[src/rtl/cam_decoder_sched.sv]
// cam_decoder_sched: arbitrated CAM decoder issuing one registered read/write/search enable per cycle.
// Optional CAM_DECODER_SCHED_STATS_EN adds issue and starvation counters.
module cam_decoder_sched #(
  parameter int DATA_WIDTH   = 32,
  parameter int ADDR_WIDTH   = 5,
  parameter int DEPTH        = 1 << ADDR_WIDTH,
  parameter int STARVE_LIMIT = 4
) (
  input  logic                  clk_i,
  input  logic                  reset_i,
  input  logic                  read_i,
  input  logic [ADDR_WIDTH-1:0] read_index_i,
  output logic                  read_ready_o,
  input  logic                  write_i,
  input  logic [ADDR_WIDTH-1:0] write_index_i,
  output logic                  write_ready_o,
  input  logic                  search_i,
  output logic                  search_ready_o,
  input  logic                  inval_i,
  input  logic [ADDR_WIDTH-1:0] inval_index_i,
  output logic [DEPTH-1:0]      read_enable_o,
  output logic [DEPTH-1:0]      write_enable_o,
  output logic [DEPTH-1:0]      search_enable_o,
  output logic [DEPTH-1:0]      valid_o,
  output logic                  issue_valid_o
`ifdef CAM_DECODER_SCHED_STATS_EN
  ,
  output logic [15:0]           read_cnt_o,
  output logic [15:0]           write_cnt_o,
  output logic [15:0]           search_cnt_o,
  output logic [15:0]           starve_cnt_o
`endif
);
  typedef enum logic [1:0] {OP_WR, OP_SR, OP_RD} op_t;
  localparam logic [3:0] LIM = 4'(STARVE_LIMIT);
  localparam logic [DEPTH-1:0] ONE = {{(DEPTH-1){1'b0}}, 1'b1};
  if (DATA_WIDTH < 1 || STARVE_LIMIT < 1 || STARVE_LIMIT > 15) begin : g_bad_param
    $error("cam_decoder_sched: bad parameter");
  end
  function automatic logic [DEPTH-1:0] hot(input logic [ADDR_WIDTH-1:0] i);
    hot = (32'(i) < DEPTH) ? ONE << i : '0;
  endfunction
  logic wr_full, sr_full, rd_full;
  logic [ADDR_WIDTH-1:0] wr_idx, rd_idx, iss_idx;
  logic [3:0] wr_age, sr_age, rd_age;
  logic iss_v;
  op_t iss_op;
  logic wr_old, sr_old, rd_old, any_old, sel_wr, sel_sr, sel_rd, sel_any;
  logic [DEPTH-1:0] iss_hot, inv_hot;
  assign write_ready_o  = !wr_full;
  assign search_ready_o = !sr_full;
  assign read_ready_o   = !rd_full;
  // aged slots pre-empt the default write > search > read order
  always_comb begin
    wr_old  = wr_full && wr_age >= LIM;
    sr_old  = sr_full && sr_age >= LIM;
    rd_old  = rd_full && rd_age >= LIM;
    any_old = wr_old || sr_old || rd_old;
    sel_wr  = any_old ? wr_old : wr_full;
    sel_sr  = (any_old ? sr_old : sr_full) && !sel_wr;
    sel_rd  = (any_old ? rd_old : rd_full) && !sel_wr && !sel_sr;
    sel_any = sel_wr || sel_sr || sel_rd;
    iss_hot = hot(iss_idx);
    inv_hot = inval_i ? hot(inval_index_i) : '0;
  end
`ifdef CAM_DECODER_SCHED_STATS_EN
  logic iss_starve;
  logic starve_win;
  assign starve_win = (sel_wr != wr_full) || (sel_sr != (sr_full && !wr_full));
`endif
  always_ff @(posedge clk_i) begin
    if (reset_i) begin
      wr_full <= 1'b0;
      sr_full <= 1'b0;
      rd_full <= 1'b0;
      wr_idx <= '0;
      rd_idx <= '0;
      wr_age <= '0;
      sr_age <= '0;
      rd_age <= '0;
      iss_v <= 1'b0;
      iss_op <= OP_WR;
      iss_idx <= '0;
      read_enable_o <= '0;
      write_enable_o <= '0;
      search_enable_o <= '0;
      valid_o <= '0;
      issue_valid_o <= 1'b0;
`ifdef CAM_DECODER_SCHED_STATS_EN
      iss_starve <= 1'b0;
      read_cnt_o <= '0;
      write_cnt_o <= '0;
      search_cnt_o <= '0;
      starve_cnt_o <= '0;
`endif
    end else begin
      wr_full <= sel_wr ? 1'b0 : wr_full | write_i;
      sr_full <= sel_sr ? 1'b0 : sr_full | search_i;
      rd_full <= sel_rd ? 1'b0 : rd_full | read_i;
      if (write_i && !wr_full) wr_idx <= write_index_i;
      if (read_i && !rd_full) rd_idx <= read_index_i;
      wr_age <= (wr_full && !sel_wr) ? wr_age + {3'b0, wr_age != 4'hf} : 4'h0;
      sr_age <= (sr_full && !sel_sr) ? sr_age + {3'b0, sr_age != 4'hf} : 4'h0;
      rd_age <= (rd_full && !sel_rd) ? rd_age + {3'b0, rd_age != 4'hf} : 4'h0;
      iss_v <= sel_any;
      iss_op <= sel_wr ? OP_WR : sel_sr ? OP_SR : OP_RD;
      iss_idx <= sel_wr ? wr_idx : rd_idx;
      issue_valid_o <= iss_v;
      write_enable_o <= (iss_v && iss_op == OP_WR) ? iss_hot : '0;
      read_enable_o <= (iss_v && iss_op == OP_RD) ? iss_hot : '0;
      search_enable_o <= (iss_v && iss_op == OP_SR) ? valid_o : '0;
      valid_o <= (valid_o & ~inv_hot) | ((iss_v && iss_op == OP_WR) ? iss_hot : '0);
`ifdef CAM_DECODER_SCHED_STATS_EN
      iss_starve <= sel_any && starve_win;
      if (iss_v && iss_op == OP_RD) read_cnt_o <= read_cnt_o + 16'd1;
      if (iss_v && iss_op == OP_WR) write_cnt_o <= write_cnt_o + 16'd1;
      if (iss_v && iss_op == OP_SR) search_cnt_o <= search_cnt_o + 16'd1;
      if (iss_v && iss_starve) starve_cnt_o <= starve_cnt_o + 16'd1;
`endif
    end
  end
endmodule

[config.mk]
export PLATFORM = asap7
export DESIGN_NAME = cam_decoder_sched
export DESIGN_NICKNAME = d
export VERILOG_FILES = /design/src/rtl/cam_decoder_sched.sv
export SDC_FILE = /design/constraint.sdc
export NUM_CORES = 1
export LEC_CHECK = 0
export CORE_MARGIN = 1.2
export CORE_UTILIZATION = 50
export CORNER = TC
export CTS_CLUSTER_DIAMETER = 30
export DETAILED_ROUTE_END_ITERATION = 8
export DONT_BUFFER_PORTS = 1
export PLACE_DENSITY = 0.68
export SKIP_LAST_GASP = 1
export SYNTH_ARGS = -nofsm -noshare
export SYNTH_HDL_FRONTEND = slang
export SYNTH_SLANG_ARGS = --single-unit
[constraint.sdc]
# times in ps, capacitances in fF
create_clock -name clk_i -period 235 [get_ports clk_i]
set_input_delay 70.5 -clock clk_i [delete_from_list [all_inputs] [get_ports clk_i]]
set_output_delay 70.5 -clock clk_i [all_outputs]
set_load 1 [all_outputs]
### Word level (Yosys, flattened, before mapping)

Cells that the tools add are included.

| word-level totals | value |
|---|---|
| memories kept | 0 |
| output and inout port bits | 132 |
| bits in registers | 162 |
| bits in latches | 0 |
| memory bits (writable) | 0 |
| memory bits (read-only) | 0 |
| input port bits | 21 |

| cells by class | value |
|---|---|
| reductions and logical operators | 33 |
| muxes and demuxes | 7 |
| add/subtract/negate cells | 3 |
| div/mod/pow operators | 0 |
| multiply operators | 0 |
| equal/unequal tests | 5 |
| shift-type cells | 2 |
| order comparisons | 3 |
| bitwise operators | 11 |

Operator list:

| kind | count |
|---|---|
| $mux W32 | 2 |
| $shl A1 B5 Y32 const A | 2 |
| $and A32 B32 Y32 | 1 |
| $not A32 Y32 | 1 |
| $or A32 B32 Y32 | 1 |
| $reduce_or A2 Y1 | 8 |
| $logic_and A1 B1 Y1 | 14 |
| $add A4 B1 Y4 | 3 |
| $ge A4 B3 Y1 const B | 3 |
| $ne A4 B4 Y1 const B | 3 |
| $logic_not A1 Y1 | 6 |
| $mux W5 | 1 |
| $not A1 Y1 | 5 |
| $logic_or A1 B1 Y1 | 4 |
| $mux W1 | 3 |
| $or A1 B1 Y1 | 3 |
| $eq A2 B1 Y1 const B | 1 |
| $eq A2 B2 Y1 const B | 1 |
| $logic_not A2 Y1 | 1 |
| $mux W2 | 1 |

### Logic depth before layout (Yosys ltp)

Gate-level depths: netlist (run 1).

| depth | value |
|---|---|
| depth after elaboration | 13 |
| gate-level depth with buffers | 6 |
| mapped depth without buffers | 4 |

### Worst setup path before layout (run 1)

OpenSTA, ideal clock, no wires.

| timing | value |
|---|---|
| path type | input to register |
| from | input reset_i |
| to | register read_enable_o[10] |
| setup slack | 4.6 ps |
| data required time | 214.5 ps |
| data arrival time | 209.9 ps |
| stages | 4 |
| library setup time | 20.5 ps |
| path through | BUFx6f > OR4x2 > NOR2x1 > AND4x2 |

| between the ends | value |
|---|---|
| longest elaborated chain between the ends | 1 |

Ends and longest elaborated chain:

| item | line | RTL |
|---|---|---|
| start, declared | 10 | `input logic reset_i,` |
| $reduce_or A2 Y1 (no line) | - |  |
| end signal, assigned | 110 | `read_enable_o <= (iss_v && iss_op == OP_RD) ? iss_hot : '0;` |
| end, declared | 21 | `output logic [DEPTH-1:0] read_enable_o,` |

Every way passes these cells.
A chain may end at the register's enable or synchronous reset.

### Final worst setup path (run 1)

| timing | value |
|---|---|
| from | register sr_full |
| to | output search_ready_o |

| between the ends | value |
|---|---|
| longest elaborated chain between the ends | 1 |

Ends and longest elaborated chain:

| item | line | RTL |
|---|---|---|
| start, declared | 43 | `logic wr_full, sr_full, rd_full;` |
| start signal, assigned | 98 | `sr_full <= sel_sr ? 1'b0 : sr_full \| search_i;` |
| $logic_not A1 Y1 | 51 | `assign search_ready_o = !sr_full;` |
| end, declared | 18 | `output logic search_ready_o,` |

Every way passes these cells.

==> results of run 1 <==
-- repair_timing --
item                                    4_1_cts  5_1_grt
endpoints found under the setup margin       15       34
resized for setup                             8       20
hold endpoints to repair                     18        4
setup buffers                                 6       15
hold buffers                                 14        4
pin swaps                                     0        0
-- report_power, final --
group	leakage (nW)	total [mW]	switching (mW)	internal [mW]
registers	35.6	0.845	0.0108	0.834
clock network	8.94	0.814	0.331	0.483
logic	44.1	0.0883	0.0533	0.0350
total	88.6	1.75	0.395	1.35
-- final cells by class --
type                    count  area share
clock buffers              24     0.05297
clock inverters             8     0.01328
inverters                 150     0.07147
multi-input cells         289      0.2924
flip-flops and latches    162      0.4834
well taps                  94     0.02805
tie cells                   1   0.0004476
repair buffers             67     0.05789
-- sequential cells by signal, summed over array words and instances, names as in the netlist, 2 cells and up --
register	flops
write_enable_o	32
rd_age	4
read_enable_o	32
sr_age	4
valid_o	32
wr_age	4
wr_idx	5
iss_op	2
search_enable_o	32
iss_idx	5
rd_idx	5
-- through the flow --
step	area (µm²)	setup WS [ps]
global placement	87.68	15.58
detailed placement	87.68	8.612
CTS	95.82	-6.699
global route	97.72	-13.04
floorplan	84.40	4.618
finish	97.72	-3.859
-- worst max path at each step --
stage | start | cells past startpoint | endpoint | slack (ps)
floorplan | reset_i | 4 | read_enable_o[10] | 5
global placement | reset_i | 3 | read_enable_o[17] | 16
detailed placement | reset_i | 3 | read_enable_o[8] | 9
CTS | sr_full | 1 | search_ready_o | -7
global route | sr_full | 1 | search_ready_o | -13
finish | sr_full | 1 | search_ready_o | -4
-- Yosys cell counts (3+ instances only) --
master / count
OR3x1: 5
NOR2x1: 49
AO32x1: 26
BUFx2: 13
NAND2x1: 46
AOI21x1: 9
OA211x2: 13
INVx1: 149
OR2x2: 6
OA21x2: 3
BUFx3: 7
AND2x2: 56
AND4x1: 15
AND4x2: 8
DFFHQNx1: 162
AO21x1: 12
AND3x1: 19
AOI211x1: 6
-- cells by family (layout without fill, tap and decap cells) --
group                  after synthesis  count (layout)  share of synthesized area
other                                1               1                  0.0005182
AOI/OAI and AO/OA                   76              76                     0.1080
buffers and inverters              173             249                     0.1012
and+or+nand+nor                    213             213                     0.2306
DFF                                162             162                     0.5597
-- per-layer routing --
metal | routed length [µm] | vias to the layer above | GRT usage
M4 | 192 | 104 | 0.04400
M2 | 593 | 2761 | 0.1730
M5 | 69 | 0 | 0.02687
M7 | 0 | - | 0
M3 | 884 | 362 | 0.1822
M1 | - | 2079 | -
M6 | 0 | 0 | 0
-- layout by cell type, fill, tap and decap left out, drive strengths merged, types with 9 or more instances in the layout --
master,count
AO21,12
AO32,26
AND3,19
NAND2,47
AND2,56
INV,156
OA211,13
AOI21,9
AND4,23
NOR2,50
BUF,91
DFFHQN,162
==> flow_summary.ini, run 1 <==
[sta]
fin_crit_ps = 238.9
postLayoutSetupSlackWorst_ps = -3.859
finClkSkew_ps = 5.570
finalMaxSlewViolations = 0
hold_violations = 0
relSlewSlack = 0.7079
max_freq_mhz = 4187
holdWs_ps = 11.73
worst_pin_slew_ps = 93.47
setup_violations = 3
tns_ps = -10.52
rsz0062_at_grt = true
finalCritPeriodShare = 1.016

[floorplanning]
die-area_um2 = 236.9
ioPinCount = 153
core_area_um2 = 163.8
rows = 47
die_w_um = 15.39
initial_core_util = 0.5154
dieHeight_um = 15.39

[critical_path]
required_ps = 165
startpoint_type = flop
crit_path_max_incr_delay_ps = 55
path_delay_family = flip-flops
r2r_start = wr_age[3]
end_kind = output pin
cp_slowest_cell = DFFHQNx1
regToRegEndpoint = sr_age[2]
arrival_ps = 168
r2r_cells = 4
crit_type = reg2out
critPathMaxFanout = 6
ff2ff_setup_slack_ps = 19
path_buf_inv = 1
crit_chain = BUFx3

[layout]
multi_input_area_um2 = 28.58
areaGrowthSynthToFinish_pct = 15.77
diodes = 0
fin_util = 0.5966
nNetsFinal = 709
nFillCells = 768
fin_cells = 795
drive_gt1_frac = 0.3138
regArea_um2 = 47.24

[detailed_routing]
wirelength_mm = 1.740
ant_nets = 0
drtPass1Iterations = 3
routedWlPerCell_um = 2.189
via_per_inst = 6.674
drc = 0
drt_iter0_markers = 116
vias = 5306

[placed_design]
place_inst = 724
port-buffer-count = 0
gp_congestion = 0.5818
place.detailed.hpwl_mm = 1.285

[cts]
clk_pin_slew_ps = 17
cts_tree = done
clk_latency_ps = 84
h-tree-depth = 4
clock_sinks = 162
cts_buffers = 17
cts_root_buf = BUFx4
clock_path_buffers = 2

[synth]
yosys_most_used_dff = DFFHQNx1
avgSynthCellArea_um2 = 0.1350
synth_top_area_frac = 0.5597
yosys.area.top_type = DFFHQNx1
synthArstFlopShare = 0
syn_inst = 625
synth_area_leaders = DFFHQNx1 56%, INVx1 7.7%, AND2x2 5.8%, NOR2x1 5.1%, NAND2x1 4.8%
ys_ff_latch = 162
synth_warnings = 1
synth_area_um2 = 84.40
yosys.cell_types.count = 33
yosysSeqAreaShare = 0.5597
syn-num-nets = 646

[hold_path]
min_path_type = in2reg
hold_depth = 3
hold_start = write_i
whs_endpoint = wr_full

[pwr]
p_per_area_nw_per_um2 = 17880
p_total_mw = 1.747
leakagePower_nw = 88.62
vdd_drop_max_mv = 5.893

[status]
violations = setup timing
status = finished with violations

[flow_run]
maxCapViolations = 0

[grt]
grt_pass1_wl_mm = 2.605
grtUsageTotal = 0.08752
grt_max_degree = 29
grt_pass1_vias = 4916
grt.overflow.total = 0
Note: power is estimated with default switching activity, not from simulation.
==> run 2, diff against run 1 <==
--- a/config.mk
+++ b/config.mk
@@ -11,7 +11,7 @@
 export CTS_CLUSTER_DIAMETER = 30
 export DETAILED_ROUTE_END_ITERATION = 8
 export DONT_BUFFER_PORTS = 1
-export PLACE_DENSITY = 0.68
+export PLACE_DENSITY_LB_ADDON = 0.25
 export SKIP_LAST_GASP = 1
 export SYNTH_ARGS = -nofsm -noshare
 export SYNTH_HDL_FRONTEND = slang
==> run 2 against run 1 <==
  * The flow still finishes with violations (setup timing)
  * Die area stayed put
  * Clock skew up 0.80 ps
  * Clock-buffer cell count fell by 4
  * Power decreased by 0.61%
  * Non-clock buffer count stayed put
  * Fmax decreased by 0.91%
  * Clock power decreased by 1%
  * Flip-flop and latch count unchanged
  * Critical path depth is the same
  * Worst hold slack got worse by 2.1 ps
  * Sequential power about the same
  * Final cell count unchanged
  * Largest cell class unchanged
  * Largest power group unchanged
  * Highest routed layer unchanged
==> flow_summary.ini, run 2 (synthesis gave the netlist of run 1 again) <==
[sta]
rsz0062_at_grt = true
max_freq_mhz = 4149
hold_violations = 0
setup_violations = 3
worst_pin_slew_ps = 92.64
relSlewSlack = 0.7105
fin_crit_ps = 241.0
finClkSkew_ps = 6.365
postLayoutSetupSlackWorst_ps = -6.043
finalCritPeriodShare = 1.026
finalMaxSlewViolations = 0
holdWs_ps = 9.615

[pwr]
p_seq_frac = 0.486
p_total_mw = 1.737
p_per_area_nw_per_um2 = 17690
combPwrFrac = 0.051
vdd_drop_max_mv = 6.695
clockPowerShare = 0.463
internal_power_mw = 1.325
switching_share = 0.2373
switchingPower_mw = 0.4120
leakagePower_nw = 89.01

[detailed_routing]
routedWlPerCell_um = 2.179
drc = 0
vias = 5246
wirelength_mm = 1.732
ant_nets = 0
drt_iter0_markers = 130
via_per_inst = 6.599
drtPass1Iterations = 4

[cts]
clk_latency_ps = 86
clock_sinks = 162
cts_buffers = 17
cts_root_buf = BUFx4
cts_tree = done
clock_path_buffers = 2
clk_pin_slew_ps = 19
h-tree-depth = 4

[flow_run]
maxCapViolations = 0

[placed_design]
pre_cts_ws_ps = 13.45
gp_congestion = 0.5769
port-buffer-count = 0
place.detailed.hpwl_mm = 1.278
place_inst = 722

[layout]
areaGrowthSynthToFinish_pct = 16.32
drive_gt1_frac = 0.3124
layout.cells.most_common_list = 162 x DFFHQNx1, 122 x INVx1, 56 x AND2x2
final_common_cell = DFFHQNx1
diodes = 0
fin_util = 0.5995
nNetsFinal = 709
fin_cells = 795
nFillCells = 821

[critical_path]
path_buf_inv = 1
crit_path_max_incr_delay_ps = 55
crit_type = reg2out
end_kind = output pin
crit_chain = BUFx3
cp_slowest_cell = DFFHQNx1
critPathMaxFanout = 6
startpoint_type = flop
arrival_ps = 171
path_delay_family = flip-flops
required_ps = 165

[status]
status = finished with violations
violations = setup timing

[floorplanning]
initial_core_util = 0.5154
dieHeight_um = 15.39
die_w_um = 15.39
ioPinCount = 153
core_area_um2 = 163.8
rows = 47
die-area_um2 = 236.9

[grt]
grt_pass1_vias = 4919
grt.overflow.total = 0
grt_max_degree = 33
grtUsageTotal = 0.08758
grt_pass1_wl_mm = 2.622

[hold_path]
min_path_type = in2reg
run 2: changes by cell type in the layout (fill, tap and decap cells not counted), sizes merged:
cell     before  now
INV         156  158
CKINVDC       2    4
BUF          91   87
run 2: layout make-up:
cell class	instances	area (µm²)	area share
timing repair buffer	67	5.847	0.05955
inverter	150	6.969	0.07098
sequential	162	47.24	0.4811
tap	94	2.741	0.02792
multi-input combinational	289	28.58	0.2911
clock buffer	20	4.680	0.04767
tie	1	0.04374	0.0004455
clock inverter	12	2.085	0.02124
run 2: metal layers:
layer | vias up | track usage | routed length, µm
M7 | - | 0 | 0
M6 | 0 | 0 | 0
M5 | 0 | 0.03042 | 76
M4 | 106 | 0.04627 | 199
M3 | 351 | 0.1822 | 879
M2 | 2710 | 0.1680 | 576
M1 | 2079 | - | -
run 2: power by group through the flow:
| stage | clock (mW) | sequential, mW | combinational (mW) |
|---|---|---|---|
| 6_report | 0.804 | 0.845 | 0.0880 |
| 5_1_grt | 0.834 | 0.844 | 0.0925 |
| 4_1_cts | 0.807 | 0.845 | 0.0857 |
| 3_5_place_dp | 0 | 0.873 | 0.0780 |
| 3_3_place_gp | 0 | 0.873 | 0.0773 |
| 2_1_floorplan | 0 | 0.872 | 0.0669 |
run 2: worst paths after layout:
path / startpoint / slack, ps / end / cells past startpoint
worst max-delay path: sr_full / -6 / search_ready_o / 1
worst min-delay path: write_i / 10 / wr_full / 3
worst max register to register: iss_v / 15 / valid_o[27] / 4
worst min register to register: rd_idx[2] / 50 / iss_idx[2] / 1
run 2: per-stage QoR:
stage	cell area [µm²]	setup TNS [ps]
2_1_floorplan	84.40	0
3_3_place_gp	87.68	0
3_5_place_dp	87.68	0
4_1_cts	96.34	-15.66
5_1_grt	98.18	-82.17
6_report	98.18	-13.96
run 2: repair_timing:
action / in CTS / in global routing
setup endpoints to repair: 20 / 34
endpoints found under the hold margin: 21 / 4
hold buffers: 15 / 2
gates resized for setup: 13 / 14
setup buffers: 7 / 17
pin swaps: 0 / 0
==> run 3, diff against run 2 <==
--- a/config.mk
+++ b/config.mk
@@ -12,6 +12,7 @@
 export DETAILED_ROUTE_END_ITERATION = 8
 export DONT_BUFFER_PORTS = 1
 export PLACE_DENSITY_LB_ADDON = 0.25
+export SETUP_SLACK_MARGIN = 2.0
 export SKIP_LAST_GASP = 1
 export SYNTH_ARGS = -nofsm -noshare
 export SYNTH_HDL_FRONTEND = slang
==> run 3 against run 2 <==
  * The flow still finishes with violations (setup timing)
  * Core utilization is 0.33 points higher
  * Worst hold slack barely moved
  * Global-route usage rose by 0.066 points
  * Critical endpoint unchanged
  * Highest routed layer unchanged
==> flow_summary.ini, run 3 (synthesis gave the netlist of run 1 again) <==
[pwr]
vdd_drop_max_mv = 6.705
p_per_area_nw_per_um2 = 17600
internal_power_mw = 1.325
switching_share = 0.2374
combPwrFrac = 0.051
clockPowerShare = 0.463
p_seq_frac = 0.486
leakagePower_nw = 90.31
switchingPower_mw = 0.4123

[layout]
drive_gt1_frac = 0.3197
final_cell_area_um2 = 98.72
final_common_cell = DFFHQNx1
diodes = 0
layout.cells.most_common_list = 162 x DFFHQNx1, 121 x INVx1, 56 x AND2x2
areaGrowthSynthToFinish_pct = 16.96
fin_util = 0.6028
nNetsFinal = 715

[cts]
cts_buffers = 17
clock_path_buffers = 2
clk_pin_slew_ps = 19
cts_root_buf = BUFx4
h-tree-depth = 4
clock_sinks = 162
cts_tree = done
clk_latency_ps = 85

[critical_path]
crit_type = reg2out
cp_slowest_cell = DFFHQNx1
required_ps = 165
arrival_ps = 170
startpoint_type = flop
end_kind = output pin
path_delay_family = flip-flops
crit_chain = BUFx3
critPathMaxFanout = 6
r2r_start = iss_v
path_buf_inv = 1
regToRegEndpoint = valid_o[27]
r2r_cells = 4
crit_path_max_incr_delay_ps = 55
ff2ff_setup_slack_ps = 16

[detailed_routing]
routedWlPerCell_um = 2.176
drc = 0
drtPass1Iterations = 4
via_per_inst = 6.605
wirelength_mm = 1.743
drt_iter0_markers = 130
ant_nets = 0
vias = 5291

[floorplanning]
rows = 47
core_area_um2 = 163.8
dieHeight_um = 15.39
ioPinCount = 153
die-area_um2 = 236.9
initial_core_util = 0.5154
die_w_um = 15.39

[sta]
finalMaxSlewViolations = 0
hold_violations = 0
worst_pin_slew_ps = 92.69
max_freq_mhz = 4152
rsz0062_at_grt = true
finalCritPeriodShare = 1.025
tns_ps = -13.65
fin_crit_ps = 240.9
setup_violations = 3
relSlewSlack = 0.7103
postLayoutSetupSlackWorst_ps = -5.875
finClkSkew_ps = 6.314

[grt]
grt.overflow.total = 0
grt_max_degree = 33
grtUsageTotal = 0.08824
grt_pass1_wl_mm = 2.643
grt_pass1_vias = 4984

[flow_run]
maxCapViolations = 0

[status]
violations = setup timing
status = finished with violations

[hold_path]
hold_start = write_i
min_path_type = in2reg
whs_endpoint = wr_full
hold_depth = 3

[placed_design]
gp_congestion = 0.5769
port-buffer-count = 0
place.detailed.hpwl_mm = 1.278
place_area_um2 = 87.68
[run 3: cell count changes in the layout (fill, tap and decap cells not counted)]
cell | before | now
BUFx3 | 46 | 52
INVx2 | 28 | 29
INVx1 | 122 | 121
[run 3: layout make-up]
cell class | count | area [µm²]
clock buffer | 20 | 4.680
timing repair buffer | 73 | 6.371
multi-input combinational | 289 | 28.58
tie | 1 | 0.04374
clock inverter | 12 | 2.085
tap | 94 | 2.741
inverter | 150 | 6.984
sequential | 162 | 47.24
fill | 816 | 65.06
[run 3: worst max path at each step]
stage	startpoint	to	slack, ps	depth (start not counted)
3_5_place_dp	reset_i	read_enable_o[8]	13	3
6_report	sr_full	search_ready_o	-6	1
5_1_grt	sr_full	search_ready_o	-13	1
4_1_cts	sr_full	search_ready_o	-6	1
3_3_place_gp	reset_i	read_enable_o[8]	15	3
2_1_floorplan	reset_i	read_enable_o[10]	5	4
[run 3: layer usage]
metal / vias up / GRT usage / routed length (µm) / part of all wire
M7: - / 0 / 0 / 0
M6: 0 / 0 / 0 / 0
M5: 0 / 0.03042 / 76 / 0.044
M4: 102 / 0.04627 / 199 / 0.11
M3: 339 / 0.1844 / 891 / 0.51
M2: 2759 / 0.1687 / 575 / 0.33
M1: 2091 / - / - / -
[run 3: what timing repair did]
action / CTS / global route
endpoints found under the setup margin: 32 / 35
hold buffers: 15 / 2
pin swaps: 0 / 0
setup buffers: 17 / 13
endpoints found under the hold margin: 21 / 4
cloned: 0 / 0
gates resized for setup: 25 / 3
[run 3: worst reg2reg max path, stage by stage (launching register included)]
cell      delay [ps]
DFFHQNx1          65
NOR2x2            21
AND4x1            50
BUFx3             35
AO32x1            33
[run 3: power groups by stage]
stage / Sequential (mW) / Combinational, mW / Clock, mW
after floorplan: 0.872 / 0.0669 / 0
after global placement: 0.873 / 0.0773 / 0
after detailed placement: 0.873 / 0.0780 / 0
after CTS: 0.845 / 0.0867 / 0.807
after global routing: 0.844 / 0.0928 / 0.834
final: 0.845 / 0.0882 / 0.804
[run 3: per-stage QoR]
| step | setup slack [ps] | hold WS [ps] | instances | power, mW |
|---|---|---|---|---|
| floorplan | 4.618 | 52.52 | 625 | 0.9384 |
| CTS | -6.238 | 0.5244 | 786 | 1.739 |
| finish | -5.875 | 9.608 | 801 | 1.737 |
| detailed placement | 13.45 | 53.92 | 722 | 0.9514 |
| global placement | 14.99 | 53.65 | 722 | 0.9504 |
| global route | -12.72 | 5.876 | 801 | 1.771 |
